Note: the PDK is modified. The flow below ran on ASAP7 with modified .lib files, in which the cells' delays, pin capacitances and power were randomly rescaled. The results are therefore not those of the original ASAP7. The other PDK files (.lef, .gds, wire RC) are unchanged.

`src/rtl/gpio_cond_pkg.sv`:
```
// Shared constants and width helpers for the GPIO input conditioner.
// Used by gpio_in_cond and gpio_debounce_bit.
package gpio_cond_pkg;

    localparam int unsigned GPIO_COND_PRESCALE = 1000;
    localparam int unsigned GPIO_COND_STABLE   = 4;

    // clog2 clamped to at least one bit so degenerate counters still exist
    function automatic int unsigned clog2_min1(input int unsigned v);
        return (v <= 1) ? 1 : $clog2(v);
    endfunction

    function automatic int unsigned presc_width(input int unsigned prescale);
        return clog2_min1(prescale);
    endfunction

    function automatic int unsigned cnt_width(input int unsigned stable);
        return clog2_min1(stable);
    endfunction

endpackage

```
`src/rtl/gpio_debounce_bit.sv`:
```
// One bit of the input conditioner: two-flop synchroniser,
// tick-paced debounce counter and registered rise/fall strobes.
module gpio_debounce_bit
    import gpio_cond_pkg::*;
#(
    parameter int unsigned STABLE    = GPIO_COND_STABLE,
    parameter logic        RESET_VAL = 1'b0
) (
    input  logic clk,
    input  logic reset,
    input  logic tick_i,
    input  logic pad_i,
    output logic level_o,
    output logic rise_o,
    output logic fall_o
);

    localparam int unsigned CW = cnt_width(STABLE);
    localparam logic [CW-1:0] CNT_LAST = CW'(STABLE - 1);

    logic          sync1_q, sync2_q;
    logic          level_q, level_d;
    logic [CW-1:0] cnt_q, cnt_d;
    logic          rise_q, rise_d;
    logic          fall_q, fall_d;

    // Debounce decision: only a tick can move the counter or the level
    always_comb begin
        level_d = level_q;
        cnt_d   = cnt_q;
        rise_d  = 1'b0;
        fall_d  = 1'b0;
        if (tick_i) begin
            if (sync2_q == level_q) begin
                cnt_d = '0;
            end else if (cnt_q == CNT_LAST) begin
                level_d = ~level_q;
                cnt_d   = '0;
                rise_d  = ~level_q;
                fall_d  = level_q;
            end else begin
                cnt_d = cnt_q + 1'b1;
            end
        end
    end

    // Synchroniser, level, counter and strobe registers
    always_ff @(posedge clk) begin
        if (reset) begin
            sync1_q <= RESET_VAL;
            sync2_q <= RESET_VAL;
            level_q <= RESET_VAL;
            cnt_q   <= '0;
            rise_q  <= 1'b0;
            fall_q  <= 1'b0;
        end else begin
            sync1_q <= pad_i;
            sync2_q <= sync1_q;
            level_q <= level_d;
            cnt_q   <= cnt_d;
            rise_q  <= rise_d;
            fall_q  <= fall_d;
        end
    end

    assign level_o = level_q;
    assign rise_o  = rise_q;
    assign fall_o  = fall_q;

endmodule

```
`src/rtl/gpio_in_cond.sv`:
```
// GPIO input conditioner: shared debounce prescaler plus WIDTH bit slices.
// Optional sticky event flags and irq_o under `GPIO_COND_EVENT_EN.
module gpio_in_cond
    import gpio_cond_pkg::*;
#(
    parameter int unsigned      WIDTH     = 32,
    parameter int unsigned      PRESCALE  = GPIO_COND_PRESCALE,
    parameter int unsigned      STABLE    = GPIO_COND_STABLE,
    parameter logic [WIDTH-1:0] RESET_VAL = '0
) (
    input  logic             clk,
    input  logic             reset,
    input  logic [WIDTH-1:0] pad_i,
    output logic [WIDTH-1:0] gpio_o,
    output logic [WIDTH-1:0] rise_o,
    output logic [WIDTH-1:0] fall_o
`ifdef GPIO_COND_EVENT_EN
    ,
    input  logic [WIDTH-1:0] rise_en_i,
    input  logic [WIDTH-1:0] fall_en_i,
    input  logic [WIDTH-1:0] evt_clr_i,
    output logic [WIDTH-1:0] evt_o,
    output logic             irq_o
`endif
);

    localparam int unsigned PW = presc_width(PRESCALE);
    localparam logic [PW-1:0] PRESC_LAST = PW'(PRESCALE - 1);

    logic [PW-1:0] presc_q, presc_d;
    logic          tick;

    assign tick = (presc_q == PRESC_LAST);

    // Free-running sample prescaler, wraps after PRESCALE cycles
    always_comb begin
        presc_d = tick ? '0 : presc_q + 1'b1;
    end

    // Prescaler register
    always_ff @(posedge clk) begin
        if (reset) begin
            presc_q <= '0;
        end else begin
            presc_q <= presc_d;
        end
    end

    for (genvar i = 0; i < WIDTH; i++) begin : g_bit
        gpio_debounce_bit #(
            .STABLE    (STABLE),
            .RESET_VAL (RESET_VAL[i])
        ) u_bit (
            .clk     (clk),
            .reset   (reset),
            .tick_i  (tick),
            .pad_i   (pad_i[i]),
            .level_o (gpio_o[i]),
            .rise_o  (rise_o[i]),
            .fall_o  (fall_o[i])
        );
    end

`ifdef GPIO_COND_EVENT_EN
    logic [WIDTH-1:0] evt_q, evt_d;

    // Sticky flags: a new enabled edge beats a simultaneous clear
    always_comb begin
        evt_d = (evt_q & ~evt_clr_i)
              | (rise_o & rise_en_i)
              | (fall_o & fall_en_i);
    end

    // Event flag register
    always_ff @(posedge clk) begin
        if (reset) begin
            evt_q <= '0;
        end else begin
            evt_q <= evt_d;
        end
    end

    assign evt_o = evt_q;
    assign irq_o = |evt_q;
`endif

endmodule
```
`config.mk`:
```
export PLATFORM = asap7
export DESIGN_NAME = gpio_in_cond
export DESIGN_NICKNAME = d
export VERILOG_FILES = /design/src/rtl/gpio_cond_pkg.sv /design/src/rtl/gpio_debounce_bit.sv /design/src/rtl/gpio_in_cond.sv
export SDC_FILE = /design/constraint.sdc
export NUM_CORES = 1
export LEC_CHECK = 0
export BUFFER_PORTS_ARGS = -buffer_cell BUFx2_ASAP7_75t_R
export CAP_MARGIN = 30
export CORE_ASPECT_RATIO = 1.25
export CORE_MARGIN = 1
export CORE_UTILIZATION = 40
export CORNER = TC
export DETAILED_ROUTE_END_ITERATION = 8
export GPL_TIMING_DRIVEN = 0
export PLACE_DENSITY = 0.62
export SETUP_SLACK_MARGIN = 10.0
export SLEW_MARGIN = 20
export SYNTH_ARGS = -nofsm -noshare
export SYNTH_HDL_FRONTEND = slang
export SYNTH_SLANG_ARGS = --single-unit
export TC_NLDM_LIB_FILES = /design/modified/asap7sc7p5t_AO_RVT_TT_nldm_211120.lib /design/modified/asap7sc7p5t_INVBUF_RVT_TT_nldm_220122.lib /design/modified/asap7sc7p5t_OA_RVT_TT_nldm_211120.lib /design/modified/asap7sc7p5t_SIMPLE_RVT_TT_nldm_211120.lib /design/modified/asap7sc7p5t_SEQ_RVT_TT_nldm_220123.lib
```
`constraint.sdc`:
```
# times in ps, capacitances in fF
create_clock -name clk -period 580 [get_ports clk]
set_clock_uncertainty 10 [all_clocks]
set_input_delay 116 -clock clk [delete_from_list [all_inputs] [get_ports clk]]
set_output_delay 116 -clock clk [all_outputs]
set_load 3 [all_outputs]
```
`asap7_excerpts/config.mk`:
```
# Some lines of asap7/config.mk
# The design's config.mk overrides what is set with ?=.
export DONT_USE_CELLS          = *x1p*_ASAP7* *xp*_ASAP7*
export DONT_USE_CELLS          += SDF* ICG*
export MIN_ROUTING_LAYER       ?= M2
export MIN_CLK_ROUTING_LAYER   ?= M4
export MAX_ROUTING_LAYER       ?= M7
```
`asap7_excerpts/tech.lef`:
```
# Some lines of asap7/lef/asap7_tech_1x_201209.lef
LAYER M2
  TYPE ROUTING ;
  DIRECTION HORIZONTAL ;
  WIDTH 0.018 ;
  PITCH 0.045 0.036 ;
END M2
LAYER M3
  TYPE ROUTING ;
  DIRECTION VERTICAL ;
  PITCH 0.036 ;
  WIDTH 0.018 ;
END M3
LAYER M4
  TYPE ROUTING ;
  DIRECTION HORIZONTAL ;
  PITCH 0.048 ;
  WIDTH 0.024 ;
END M4
LAYER M5
  TYPE ROUTING ;
  DIRECTION VERTICAL ;
  PITCH 0.048 ;
  WIDTH 0.024 ;
END M5
LAYER M6
  TYPE ROUTING ;
  DIRECTION HORIZONTAL ;
  PITCH 0.064 ;
  WIDTH 0.032 ;
END M6
LAYER M7
  TYPE ROUTING ;
  DIRECTION VERTICAL ;
  PITCH 0.064 ;
  WIDTH 0.032 ;
  TYPE ROUTING ;
  DIRECTION VERTICAL ;
END M7
# Some lines of asap7/lef/asap7sc7p5t_28_R_1x_220121a.lef
SITE asap7sc7p5t
  CLASS CORE ;
  SIZE 0.054 BY 0.270 ;
END asap7sc7p5t
```
`asap7_excerpts/setRC.tcl`:
```
# Some lines of asap7/setRC.tcl
# kohm/um and fF/um, for estimates until the routed wires are extracted.
set_layer_rc -layer M2 -resistance 4.62311E-02 -capacitance 1.84542E-01
set_layer_rc -layer M3 -resistance 3.63251E-02 -capacitance 1.53955E-01
set_layer_rc -layer M4 -resistance 2.03083E-02 -capacitance 1.89434E-01
set_layer_rc -layer M5 -resistance 1.93005E-02 -capacitance 1.71593E-01
set_layer_rc -layer M6 -resistance 1.18619E-02 -capacitance 1.76146E-01
set_layer_rc -layer M7 -resistance 1.25311E-02 -capacitance 1.47030E-01
set_wire_rc -signal -resistance 3.23151E-02 -capacitance 1.73323E-01
set_wire_rc -clock -resistance 5.13971E-02 -capacitance 1.44549E-01
```
`asap7_excerpts/modified/cells.lib`:
```
/* Modified .lib (not the original ASAP7 values) */
/* An excerpt, not the whole library; the values are the modified ones that the flow read. Cells:
   for some kinds of gate, the type with the most instances after synthesis. It also covers part of
   the worst setup path after synthesis. Some of that path's arcs have their delay table, with only
   the index points near the path's slews and loads. Further tables are examples, with their first
   few index points only. Units and nominal conditions, the same in each file, are given once. Other
   cells, attributes and tables are omitted. */
/* /design/modified/asap7sc7p5t_AO_RVT_TT_nldm_211120.lib (modified) */
library (asap7sc7p5t_AO_RVT_TT_nldm_211120) {
  delay_model : table_lookup;
  capacitive_load_unit (1,ff);
  leakage_power_unit : "1pW";
  time_unit : "1ps";
  voltage_unit : "1V";
  nom_voltage : 0.7;
  lu_table_template (delay_template_7x7_x1) {
    variable_1 : input_net_transition;
    variable_2 : total_output_net_capacitance;
  }
  cell (AO21x1_ASAP7_75t_R) {
    area : 0.08748;
    leakage_power () {
      value : 49.7465;
    }
    pin (Y) {
      direction : output;
      function : "(A1 * A2) + (B)";
      max_capacitance : 46.08;
      timing () {
        related_pin : "A1";
        timing_sense : positive_unate;
        timing_type : combinational;
        cell_rise (delay_template_7x7_x1) {
          index_1 ("5, 10");
          index_2 ("0.72, 1.44");
          values ( \
            "13.2945, 15.9039", \
            "14.1779, 16.786" \
          );
        }
      }
    }
    pin (A1) {
      direction : input;
      capacitance : 0.783995;
    }
    pin (A2) {
      direction : input;
      capacitance : 0.803728;
    }
    pin (B) {
      direction : input;
      capacitance : 0.804739;
    }
  }
}
/* /design/modified/asap7sc7p5t_INVBUF_RVT_TT_nldm_220122.lib (modified) */
library (asap7sc7p5t_INVBUF_RVT_TT_nldm_211120) {
  lu_table_template (delay_template_7x7_x1) {
    variable_1 : input_net_transition;
    variable_2 : total_output_net_capacitance;
  }
  power_lut_template (power_template_7x7_x1) {
    variable_1 : input_transition_time;
    variable_2 : total_output_net_capacitance;
  }
  cell (BUFx2_ASAP7_75t_R) {
    area : 0.0729;
    leakage_power () {
      value : 62.756;
    }
    pin (Y) {
      direction : output;
      function : "A";
      max_capacitance : 92.16;
      timing () {
        related_pin : "A";
        timing_sense : positive_unate;
        timing_type : combinational;
        cell_rise (delay_template_7x7_x1) {
          index_1 ("10, 20");
          index_2 ("5.76, 11.52");
          values ( \
            "24.1238, 33.9051", \
            "26.8048, 36.5839" \
          );
        }
      }
      internal_power () {
        related_pin : "A";
        rise_power (power_template_7x7_x1) {
          index_1 ("5, 10, 20");
          index_2 ("1.44, 2.88");
          values ( \
            "0.295448, 0.309577", \
            "0.289252, 0.302207", \
            "0.276354, 0.284624" \
          );
        }
      }
    }
    pin (A) {
      direction : input;
      capacitance : 0.598392;
    }
  }
  cell (BUFx3_ASAP7_75t_R) {
    area : 0.08748;
    pin (Y) {
      direction : output;
      function : "A";
      max_capacitance : 92.16;
      timing () {
        related_pin : "A";
        timing_sense : positive_unate;
        timing_type : combinational;
        cell_rise (delay_template_7x7_x1) {
          index_1 ("20, 40, 80");
          index_2 ("5.76, 11.52");
          values ( \
            "22.9168, 29.547", \
            "27.4801, 34.1938", \
            "33.6244, 40.3433" \
          );
        }
      }
    }
    pin (A) {
      direction : input;
      capacitance : 0.705141;
    }
  }
  cell (INVx1_ASAP7_75t_R) {
    area : 0.04374;
    leakage_power () {
      value : 29.6721;
    }
    pin (Y) {
      direction : output;
      function : "!A";
      max_capacitance : 46.08;
      timing () {
        related_pin : "A";
        timing_sense : negative_unate;
        timing_type : combinational;
        cell_rise (delay_template_7x7_x1) {
          index_1 ("5, 10, 20");
          index_2 ("2.88, 5.76");
          values ( \
            "16.51, 28.5941", \
            "18.3517, 30.4623", \
            "22.4345, 34.405" \
          );
        }
      }
      internal_power () {
        related_pin : "A";
        rise_power (power_template_7x7_x1) {
          index_1 ("5, 10, 20");
          index_2 ("0.72, 1.44");
          values ( \
            "0.154402, 0.158441", \
            "0.147621, 0.151432", \
            "0.145244, 0.147653" \
          );
        }
      }
    }
    pin (A) {
      direction : input;
      capacitance : 0.762511;
    }
  }
}
/* /design/modified/asap7sc7p5t_OA_RVT_TT_nldm_211120.lib (modified) */
library (asap7sc7p5t_OA_RVT_TT_nldm_211120) {
  lu_table_template (delay_template_7x7_x1) {
    variable_1 : input_net_transition;
    variable_2 : total_output_net_capacitance;
  }
  cell (OA211x2_ASAP7_75t_R) {
    area : 0.11664;
    leakage_power () {
      value : 110.912;
    }
    pin (Y) {
      direction : output;
      function : "(A1 * B * C) + (A2 * B * C)";
      max_capacitance : 92.16;
      timing () {
        related_pin : "A1";
        timing_sense : positive_unate;
        timing_type : combinational;
        cell_rise (delay_template_7x7_x1) {
          index_1 ("5, 10, 20");
          index_2 ("1.44, 2.88");
          values ( \
            "30.2171, 35.026", \
            "31.8355, 36.6504", \
            "35.3906, 40.1881" \
          );
        }
      }
    }
    pin (A1) {
      direction : input;
      capacitance : 0.541782;
    }
    pin (A2) {
      direction : input;
      capacitance : 0.573768;
    }
    pin (B) {
      direction : input;
      capacitance : 0.437131;
    }
    pin (C) {
      direction : input;
      capacitance : 0.448944;
    }
  }
}
/* /design/modified/asap7sc7p5t_SIMPLE_RVT_TT_nldm_211120.lib (modified) */
library (asap7sc7p5t_SIMPLE_RVT_TT_nldm_211120) {
  lu_table_template (delay_template_7x7_x1) {
    variable_1 : input_net_transition;
    variable_2 : total_output_net_capacitance;
  }
  cell (AND3x1_ASAP7_75t_R) {
    area : 0.08748;
    leakage_power () {
      value : 49.3724;
    }
    pin (Y) {
      direction : output;
      function : "(A * B * C)";
      max_capacitance : 46.08;
      timing () {
        related_pin : "A";
        timing_sense : positive_unate;
        timing_type : combinational;
        cell_rise (delay_template_7x7_x1) {
          index_1 ("40, 80");
          index_2 ("2.88, 5.76, 11.52");
          values ( \
            "34.6991, 44.6427, 63.8376", \
            "40.2853, 50.4269, 69.8755" \
          );
        }
      }
    }
    pin (A) {
      direction : input;
      capacitance : 0.619243;
    }
    pin (B) {
      direction : input;
      capacitance : 0.580666;
    }
    pin (C) {
      direction : input;
      capacitance : 0.579904;
    }
  }
  cell (AND4x1_ASAP7_75t_R) {
    area : 0.10206;
    pin (Y) {
      direction : output;
      function : "(A * B * C * D)";
      max_capacitance : 46.08;
      timing () {
        related_pin : "C";
        timing_sense : positive_unate;
        timing_type : combinational;
        cell_rise (delay_template_7x7_x1) {
          index_1 ("20, 40");
          index_2 ("0.72, 1.44, 2.88");
          values ( \
            "26.8572, 30.3404, 36.1989", \
            "29.6646, 33.1804, 39.0689" \
          );
        }
      }
    }
    pin (A) {
      direction : input;
      capacitance : 0.624351;
    }
    pin (B) {
      direction : input;
      capacitance : 0.580147;
    }
    pin (C) {
      direction : input;
      capacitance : 0.576769;
    }
    pin (D) {
      direction : input;
      capacitance : 0.596168;
    }
  }
  cell (NAND2x1_ASAP7_75t_R) {
    area : 0.08748;
    leakage_power () {
      value : 38.3189;
    }
    pin (Y) {
      direction : output;
      function : "(!A) + (!B)";
      max_capacitance : 46.08;
      timing () {
        related_pin : "A";
        timing_sense : negative_unate;
        timing_type : combinational;
        cell_rise (delay_template_7x7_x1) {
          index_1 ("5, 10");
          index_2 ("0.72, 1.44, 2.88");
          values ( \
            "6.64134, 8.53843, 12.2386", \
            "7.7392, 9.69856, 13.3864" \
          );
        }
      }
    }
    pin (A) {
      direction : input;
      capacitance : 1.00008;
    }
    pin (B) {
      direction : input;
      capacitance : 1.00023;
    }
  }
  cell (NOR2x1_ASAP7_75t_R) {
    area : 0.08748;
    leakage_power () {
      value : 32.8251;
    }
    pin (Y) {
      direction : output;
      function : "(!A * !B)";
      max_capacitance : 46.08;
      timing () {
        related_pin : "A";
        timing_sense : negative_unate;
        timing_type : combinational;
        cell_rise (delay_template_7x7_x1) {
          index_1 ("5, 10, 20");
          index_2 ("0.72, 1.44");
          values ( \
            "6.45732, 8.40936", \
            "7.50346, 9.4709", \
            "9.16443, 11.3537" \
          );
        }
      }
    }
    pin (A) {
      direction : input;
      capacitance : 0.991346;
    }
    pin (B) {
      direction : input;
      capacitance : 1.00701;
    }
  }
  cell (OR5x1_ASAP7_75t_R) {
    area : 0.11664;
    leakage_power () {
      value : 60.6895;
    }
    pin (Y) {
      direction : output;
      function : "(A) + (B) + (C) + (D) + (E)";
      max_capacitance : 46.08;
      timing () {
        related_pin : "A";
        timing_sense : positive_unate;
        timing_type : combinational;
        cell_rise (delay_template_7x7_x1) {
          index_1 ("5, 10, 20");
          index_2 ("0.72, 1.44");
          values ( \
            "11.4135, 13.6468", \
            "12.6083, 14.824", \
            "14.8919, 17.091" \
          );
        }
      }
    }
    pin (A) {
      direction : input;
      capacitance : 0.64066;
    }
    pin (B) {
      direction : input;
      capacitance : 0.582387;
    }
    pin (C) {
      direction : input;
      capacitance : 0.580327;
    }
    pin (D) {
      direction : input;
      capacitance : 0.581109;
    }
    pin (E) {
      direction : input;
      capacitance : 0.627371;
    }
  }
  cell (XOR2x2_ASAP7_75t_R) {
    area : 0.16038;
    leakage_power () {
      value : 136.398;
    }
    pin (Y) {
      direction : output;
      function : "(A * !B) + (!A * B)";
      max_capacitance : 92.16;
      timing () {
        related_pin : "A";
        timing_sense : positive_unate;
        timing_type : combinational;
        when : "!B";
        cell_rise (delay_template_7x7_x1) {
          index_1 ("5, 10, 20");
          index_2 ("1.44, 2.88");
          values ( \
            "14.1104, 16.5034", \
            "14.8493, 17.2407", \
            "16.2194, 18.5997" \
          );
        }
      }
    }
    pin (A) {
      direction : input;
      capacitance : 1.39967;
    }
    pin (B) {
      direction : input;
      capacitance : 1.47749;
    }
  }
}
/* /design/modified/asap7sc7p5t_SEQ_RVT_TT_nldm_220123.lib (modified) */
library (asap7sc7p5t_SEQ_RVT_TT_nldm_220123) {
  lu_table_template (delay_template_7x7) {
    variable_1 : input_net_transition;
    variable_2 : total_output_net_capacitance;
  }
  power_lut_template (passive_power_template_7x1) {
    variable_1 : input_transition_time;
  }
  cell (DFFHQNx1_ASAP7_75t_R) {
    area : 0.2916;
    leakage_power () {
      value : 119.463;
    }
    pin (QN) {
      direction : output;
      function : "IQN";
      max_capacitance : 46.08;
      timing () {
        related_pin : "CLK";
        timing_sense : non_unate;
        timing_type : rising_edge;
        cell_rise (delay_template_7x7) {
          index_1 ("5, 10, 20");
          index_2 ("0.72, 1.44");
          values ( \
            "46.8856, 51.7585", \
            "48.6113, 53.4897", \
            "51.8696, 56.7494" \
          );
        }
      }
    }
    pin (CLK) {
      direction : input;
      capacitance : 0.564936;
      internal_power () {
        when : "(!D * !QN)";
        fall_power (passive_power_template_7x1) {
          index_1 ("5, 10, 20");
          values ( \
            "0.59679, 0.593221, 0.587086" \
          );
        }
      }
    }
    pin (D) {
      direction : input;
      capacitance : 0.664998;
    }
    ff (IQN,IQNN) {
      clocked_on : "CLK";
      next_state : "!D";
    }
  }
}
```
(results with the modified .lib)
Word level (Yosys, flattened, before mapping)
Index checks and enable logic that the tools add are counted.
- memory bits (writable): 0
- memories: 0
- bits in latches: 0
- output and inout port bits: 96
- bits of input ports: 34
- word-level logic and storage cells: 517
- bits in read-only memories: 0
- flip-flop bits (word level): 234
- divide/modulo/power cells: 0
- equality and inequality tests: 65
- bitwise operators: 97
- shifts and indexed selects: 0
- mux-type cells: 64
- $add $sub $neg: 33
- $mul: 0
- order comparisons: 0
- reduce and logical (&&, ||, !) cells: 65
- operators by type and width (cell ; count):
    $mux W2 ; 64
    $reduce_or A4 Y1 ; 32
    $not A1 Y1 ; 97
    $reduce_and A3 Y1 ; 32
    $add A2 B1 Y2 const B ; 32
    $eq A2 B2 Y1 const B ; 32
    $eq A1 B1 Y1 ; 32
    $add A10 B1 Y10 const B ; 1
    $eq A10 B10 Y1 const B ; 1
    $reduce_or A2 Y1 ; 1

Longest topological paths before layout
- word-level depth: 3
- gate-level depth with buffers: 6

Modules after synthesis
Synthesis repeated with hierarchy kept, for this count alone.
- cells, all modules: 1002
- area, all modules: 132.853 um^2
- by module, submodules not included (module ; area an instance (um^2) ; instances ; cells each):
    gpio_debounce_bit ; 3.951 ; 32 ; 30
    gpio_in_cond ; 6.415 ; 1 ; 42

Worst setup path after synthesis
OpenSTA, ideal clock, no wires.
- kind: input port to flip-flop
- start point: input port reset
- end point: register g_bit[22].u_bit.fall_q
- setup time: 20.4 ps
- path buffers: 2
- arrival: 253.4 ps
- cell stages on the path: 5
- path slack: 296.3 ps
- required time: 549.6 ps
- cells stage by stage: INVx1 > AND3x1 > BUFx3 > BUFx2 > AND4x1
- word-level cells in the longest chain between the ends: 1
- RTL lines (item ; RTL line ; text):
    from (decl) ; gpio_in_cond.sv:12 ; input logic reset,
    $reduce_or A4 Y1 (no line) ; - ;
    to (signal assigned) ; gpio_debounce_bit.sv:62 ; fall_q <= fall_d;
    to (decl) ; gpio_debounce_bit.sv:25 ; logic fall_q, fall_d;
Every way passes these cells.
A chain may end at the register's enable or synchronous reset.

Worst setup path after layout
- start point: register g_bit[30].u_bit.level_q
- end point: output port gpio_o[30]
- RTL lines (item ; RTL line ; text):
    from (decl) ; gpio_debounce_bit.sv:22 ; logic level_q, level_d;
    from (signal assigned) ; gpio_debounce_bit.sv:59 ; level_q <= level_d;
    to (decl) ; gpio_in_cond.sv:14 ; output logic [WIDTH-1:0] gpio_o,
No word-level cell between the ends.

Cells and area after synthesis, for the excerpt's cell types
- instances and area (cell type ; count ; area (um^2)):
    DFFHQNx1 ; 234 ; 68.234
    INVx1 ; 198 ; 8.661
    BUFx2 ; 154 ; 11.227
    AO21x1 ; 97 ; 8.486
    NOR2x1 ; 96 ; 8.398
    AND3x1 ; 70 ; 6.124
    OA211x2 ; 64 ; 7.465
    AND4x1 ; 64 ; 6.532
    OR5x1 ; 34 ; 3.966
    XOR2x2 ; 33 ; 5.293
    NAND2x1 ; 5 ; 0.437
    BUFx3 ; 1 ; 0.087
    other types (8) ; 85 ; 8.894
    all cells ; 1135 ; 143.803

Worst setup path after synthesis, arc by arc
OpenSTA, ideal clock, no wires.
- kind: input port to flip-flop
- input arrival: 116.0 ps
- arc by arc (cell type ; timing arc ; edges ; slew at the input (ps) ; load (fF) ; cell delay (ps) ; output arrival (ps)):
    INVx1 ; A->Y ; fall->rise ; 0.0 ; 4.21 ; 20.2 ; 136.2
    AND3x1 ; A->Y ; rise->rise ; 41.2 ; 3.70 ; 37.7 ; 173.9
    BUFx3 ; A->Y ; rise->rise ; 32.1 ; 5.85 ; 25.8 ; 199.7
    BUFx2 ; A->Y ; rise->rise ; 18.4 ; 5.77 ; 26.4 ; 226.1
    AND4x1 ; C->Y ; rise->rise ; 24.6 ; 0.66 ; 27.2 ; 253.4
- arrival: 253.4 ps
- required time: 549.6 ps
- path slack: 296.3 ps

(results with the modified .lib)
==> impl_summary.log <==
INFO  metric outcome = finished clean
INFO  metric flip_flop_and_latch_count_after_synthesis = 234
INFO  metric synth_area_per_cell = 0.127 µm²
INFO  metric clk_latency = a little under 90 ps
INFO  metric p_per_area = 6440 nW/µm²
INFO  metric vias_per_cell = 6.78
INFO  metric setup_viol = 0
INFO  metric critical_path.startpoint_type = flop
INFO  metric leak_pwr = ~80 nW
INFO  metric cp_top_family = buffers and inverters
INFO  metric total_routed_wirelength = between 3000 and 4000 µm
INFO  metric finalSetupTns = 0 ps
INFO  metric detail_route.iter0.violations = between 200 and 250
INFO  metric synth.yosys.seq_area_share = 47.5%
INFO  metric crit_path_end_kind = output pin
INFO  metric path_clk_slew = between 10 and 15 ps
INFO  metric class_of_the_worst_hold_path = reg -> reg
INFO  metric vias = around 9900
INFO  metric m2_length = between 1000 and 1500 µm
INFO  metric crit_path_cell_trace = INVx1 > BUFx2 > BUFx2
INFO  metric boundaryPins = 130
INFO  metric design.die.area = about 440 µm²
INFO  metric post-synth-top-area-cell = DFFHQNx1
INFO  metric layout_min_cycle_time = 343 ps
INFO  metric core_region_area = 356 µm²
INFO  metric worst_ep_required_time = about 450 ps
INFO  metric clock_tree_from_tritoncts = done
INFO  metric initial_utilization = 40.4%
INFO  metric synth_top_flop_cell = DFFHQNx1
INFO  metric area.growth.synth_to_final = 14.0%
INFO  metric gr-total-overflow = 0
INFO  metric die_y_extent = 23.2 µm
INFO  metric grt_start_max_net_pins = 15
INFO  metric num_antenna_cells = 0
INFO  metric drt_pre_antenna_iters = 6
INFO  metric dp_hpwl = around 2200 µm
INFO  metric grt_first_pass_wirelength = 4650 µm
INFO  metric post_synthesis_cell_count = 1135
INFO  metric max_slew_margin = 79.8%
INFO  metric cp_slowest_stage_delay = 63 ps
INFO  metric post_cts.repair.setup_buffers = 0
INFO  metric cts.hold.buffers_added = 0
INFO  metric global_route.usage.total = 8.31%
INFO  metric cap_violations = 0
INFO  metric final_util = a little under half
INFO  metric slowest_stage = DFFHQNx1
INFO  metric dr_wl_m3 = 1530 µm
INFO  metric number_of_distinct_library_cells_after_synthesis = 20
INFO  metric wl_per_cell = 2.10 µm
INFO  metric antenna_left = 0
INFO  metric highest_layer = M5
INFO  metric finalCritPeriodShare = 59.2%
INFO  metric port-buffer-count = 129
INFO  metric async_set_reset_flop_share_out_of_synthesis = 0%
INFO  metric placed_area = about 160 µm²
INFO  metric cts-htree-levels = 1
INFO  metric cts.sink_count = between 200 and 250
INFO  metric layout.cell_area.non_filler = 164 µm²
INFO  metric yosys_warnings = 1
INFO  metric syn_nets = 1169
INFO  metric worst_path_most_repeated_cell = BUFx2
INFO  metric reg2reg_setup_slack = 287 ps
INFO  metric synth_most_common_cell = DFFHQNx1
INFO  metric rows = 78
INFO  metric layout.nets = about 1300
INFO  metric maxSlewViolCount = 0
INFO  metric number_of_buffers_created_by_cts = 27
INFO  metric die_width = around 19 µm
INFO  metric netlist_top_cells_area = DFFHQNx1 47%, BUFx2 7.8%, INVx1 6.0%, AO21x1 5.9%, NOR2x1 5.8%
INFO  metric clk_root_buffer_cell = BUFx4
INFO  metric ir_drop = 0.00232 V
INFO  metric worst_slew_pin_slew = between 60 and 70 ps
INFO  metric cts_max_path_buffers = 3
INFO  metric globalplace.congestion = about 0.56
INFO  metric fraction_of_final_layout_cells_sized_beyond_drive_strength_1 = between 30% and 40%
INFO  metric post-route-drc-count = 0
INFO  metric synthesis.area = 144 µm²
INFO  metric grt_setup_unrepaired = no
INFO  metric worst-path-buf-inv = 3
INFO  metric timing.critical_path.fanout_max = 3
INFO  metric ctsResizeCount = 0
INFO  metric synth_top_area_share = between 40% and 50%
INFO  metric most_used_standard_cells_in_the_synthesized_netlist = 234 x DFFHQNx1, 198 x INVx1, 154 x BUFx2
INFO  metric grt_pass1_vias = 9133
INFO  metric final_hold_viol_count = 0
INFO  metric fmaxAchievable = 2910 MHz
INFO  metric m4_length = around 260 µm
INFO  metric critPathKind = reg -> out
INFO  metric critPathArrivalTime = ~220 ps
==> placed cells by master (no fill, tap or decap), types with 3 or more instances in the layout <==
master / instances
AND2x2: 36
AND3x1: 70
AND4x1: 64
AND5x1: 33
AO21x1: 97
BUFx2: 294
BUFx4: 3
BUFx4f: 6
BUFx6f: 3
BUFx8: 24
DFFHQNx1: 234
INVx1: 198
NAND2x1: 5
NOR2x1: 96
OA211x2: 64
OR3x1: 5
OR5x1: 34
XOR2x2: 33
==> through the flow <==
step                hold WS (ps)  power, mW  setup WS (ps)  instances
floorplan                   31.7      0.552            296       1135
global placement            33.9      0.563            243       1420
detailed placement          34.2      0.563            243       1420
CTS                         26.3       1.06            233       1466
global route                23.3       1.08            224       1466
finish                      31.0       1.06            237       1466
==> report_power, final <==
part / internal, mW / leakage, nW / switching (mW) / total (mW)
combinational: 0.0202 / 49.5 / 0.0175 / 0.0378
sequential: 0.505 / 26.8 / 0.00562 / 0.510
clock: 0.319 / 3.69 / 0.188 / 0.507
==> area by class of cell <==
class	instances	area, µm²
multi-input combinational	545	55.2
fill	1870	192
timing repair buffer	129	9.40
tap	156	4.55
clock buffer	44	6.01
clock inverter	2	0.219
buffer	158	11.8
sequential	234	68.2
inverter	198	8.66
==> routing by layer <==
metal,track usage (%),vias to the layer above
M1,-,4013
M2,18.1,5287
M3,17.9,526
M4,1.98,111
M5,2.19,0
M6,0,0
M7,0,-
==> cell families (layout without fill, tap and decap cells) <==
| group | after synthesis | count (layout) | synth area share (%) |
|---|---|---|---|
| buffers and inverters | 356 | 531 | 14.2 |
| AND/OR/NAND/NOR | 347 | 347 | 23.2 |
| flip-flops | 234 | 234 | 47.5 |
| AO/OA/AOI/OAI | 163 | 163 | 11.2 |
| XOR/XNOR | 35 | 35 | 3.90 |
==> registers in the layout, indices dropped and copies added, names as in the netlist <==
| name | count |
|---|---|
| presc_q | 10 |
| g_bit.u_bit.rise_o | 32 |
| g_bit.u_bit.level_o | 32 |
| g_bit.u_bit.fall_o | 32 |
| g_bit.u_bit.sync2_q | 32 |
| g_bit.u_bit.sync1_q | 32 |
| g_bit.u_bit.cnt_q | 64 |
==> worst reg2reg max path: cells and delay by family, from the launching register on <==
kind | cells | stage delay [ps]
AND/OR/NAND/NOR | 4 | 131
flip-flops | 1 | 70
buffers and inverters | 2 | 67
==> worst paths after layout <==
path / startpoint / endpoint / cells after the start
max: g_bit[30].u_bit.level_o$_SDFFE_PP0P_ / gpio_o[30] / 3
max reg2reg: presc_q[5]$_SDFF_PP0_ / g_bit[7].u_bit.rise_o$_SDFF_PP0_ / 6
min reg2reg: g_bit[17].u_bit.sync1_q$_SDFF_PP0_ / g_bit[17].u_bit.sync2_q$_SDFF_PP0_ / 1
min: g_bit[17].u_bit.sync1_q$_SDFF_PP0_ / g_bit[17].u_bit.sync2_q$_SDFF_PP0_ / 1
No activity file was read; power rests on OpenSTA's default activity.
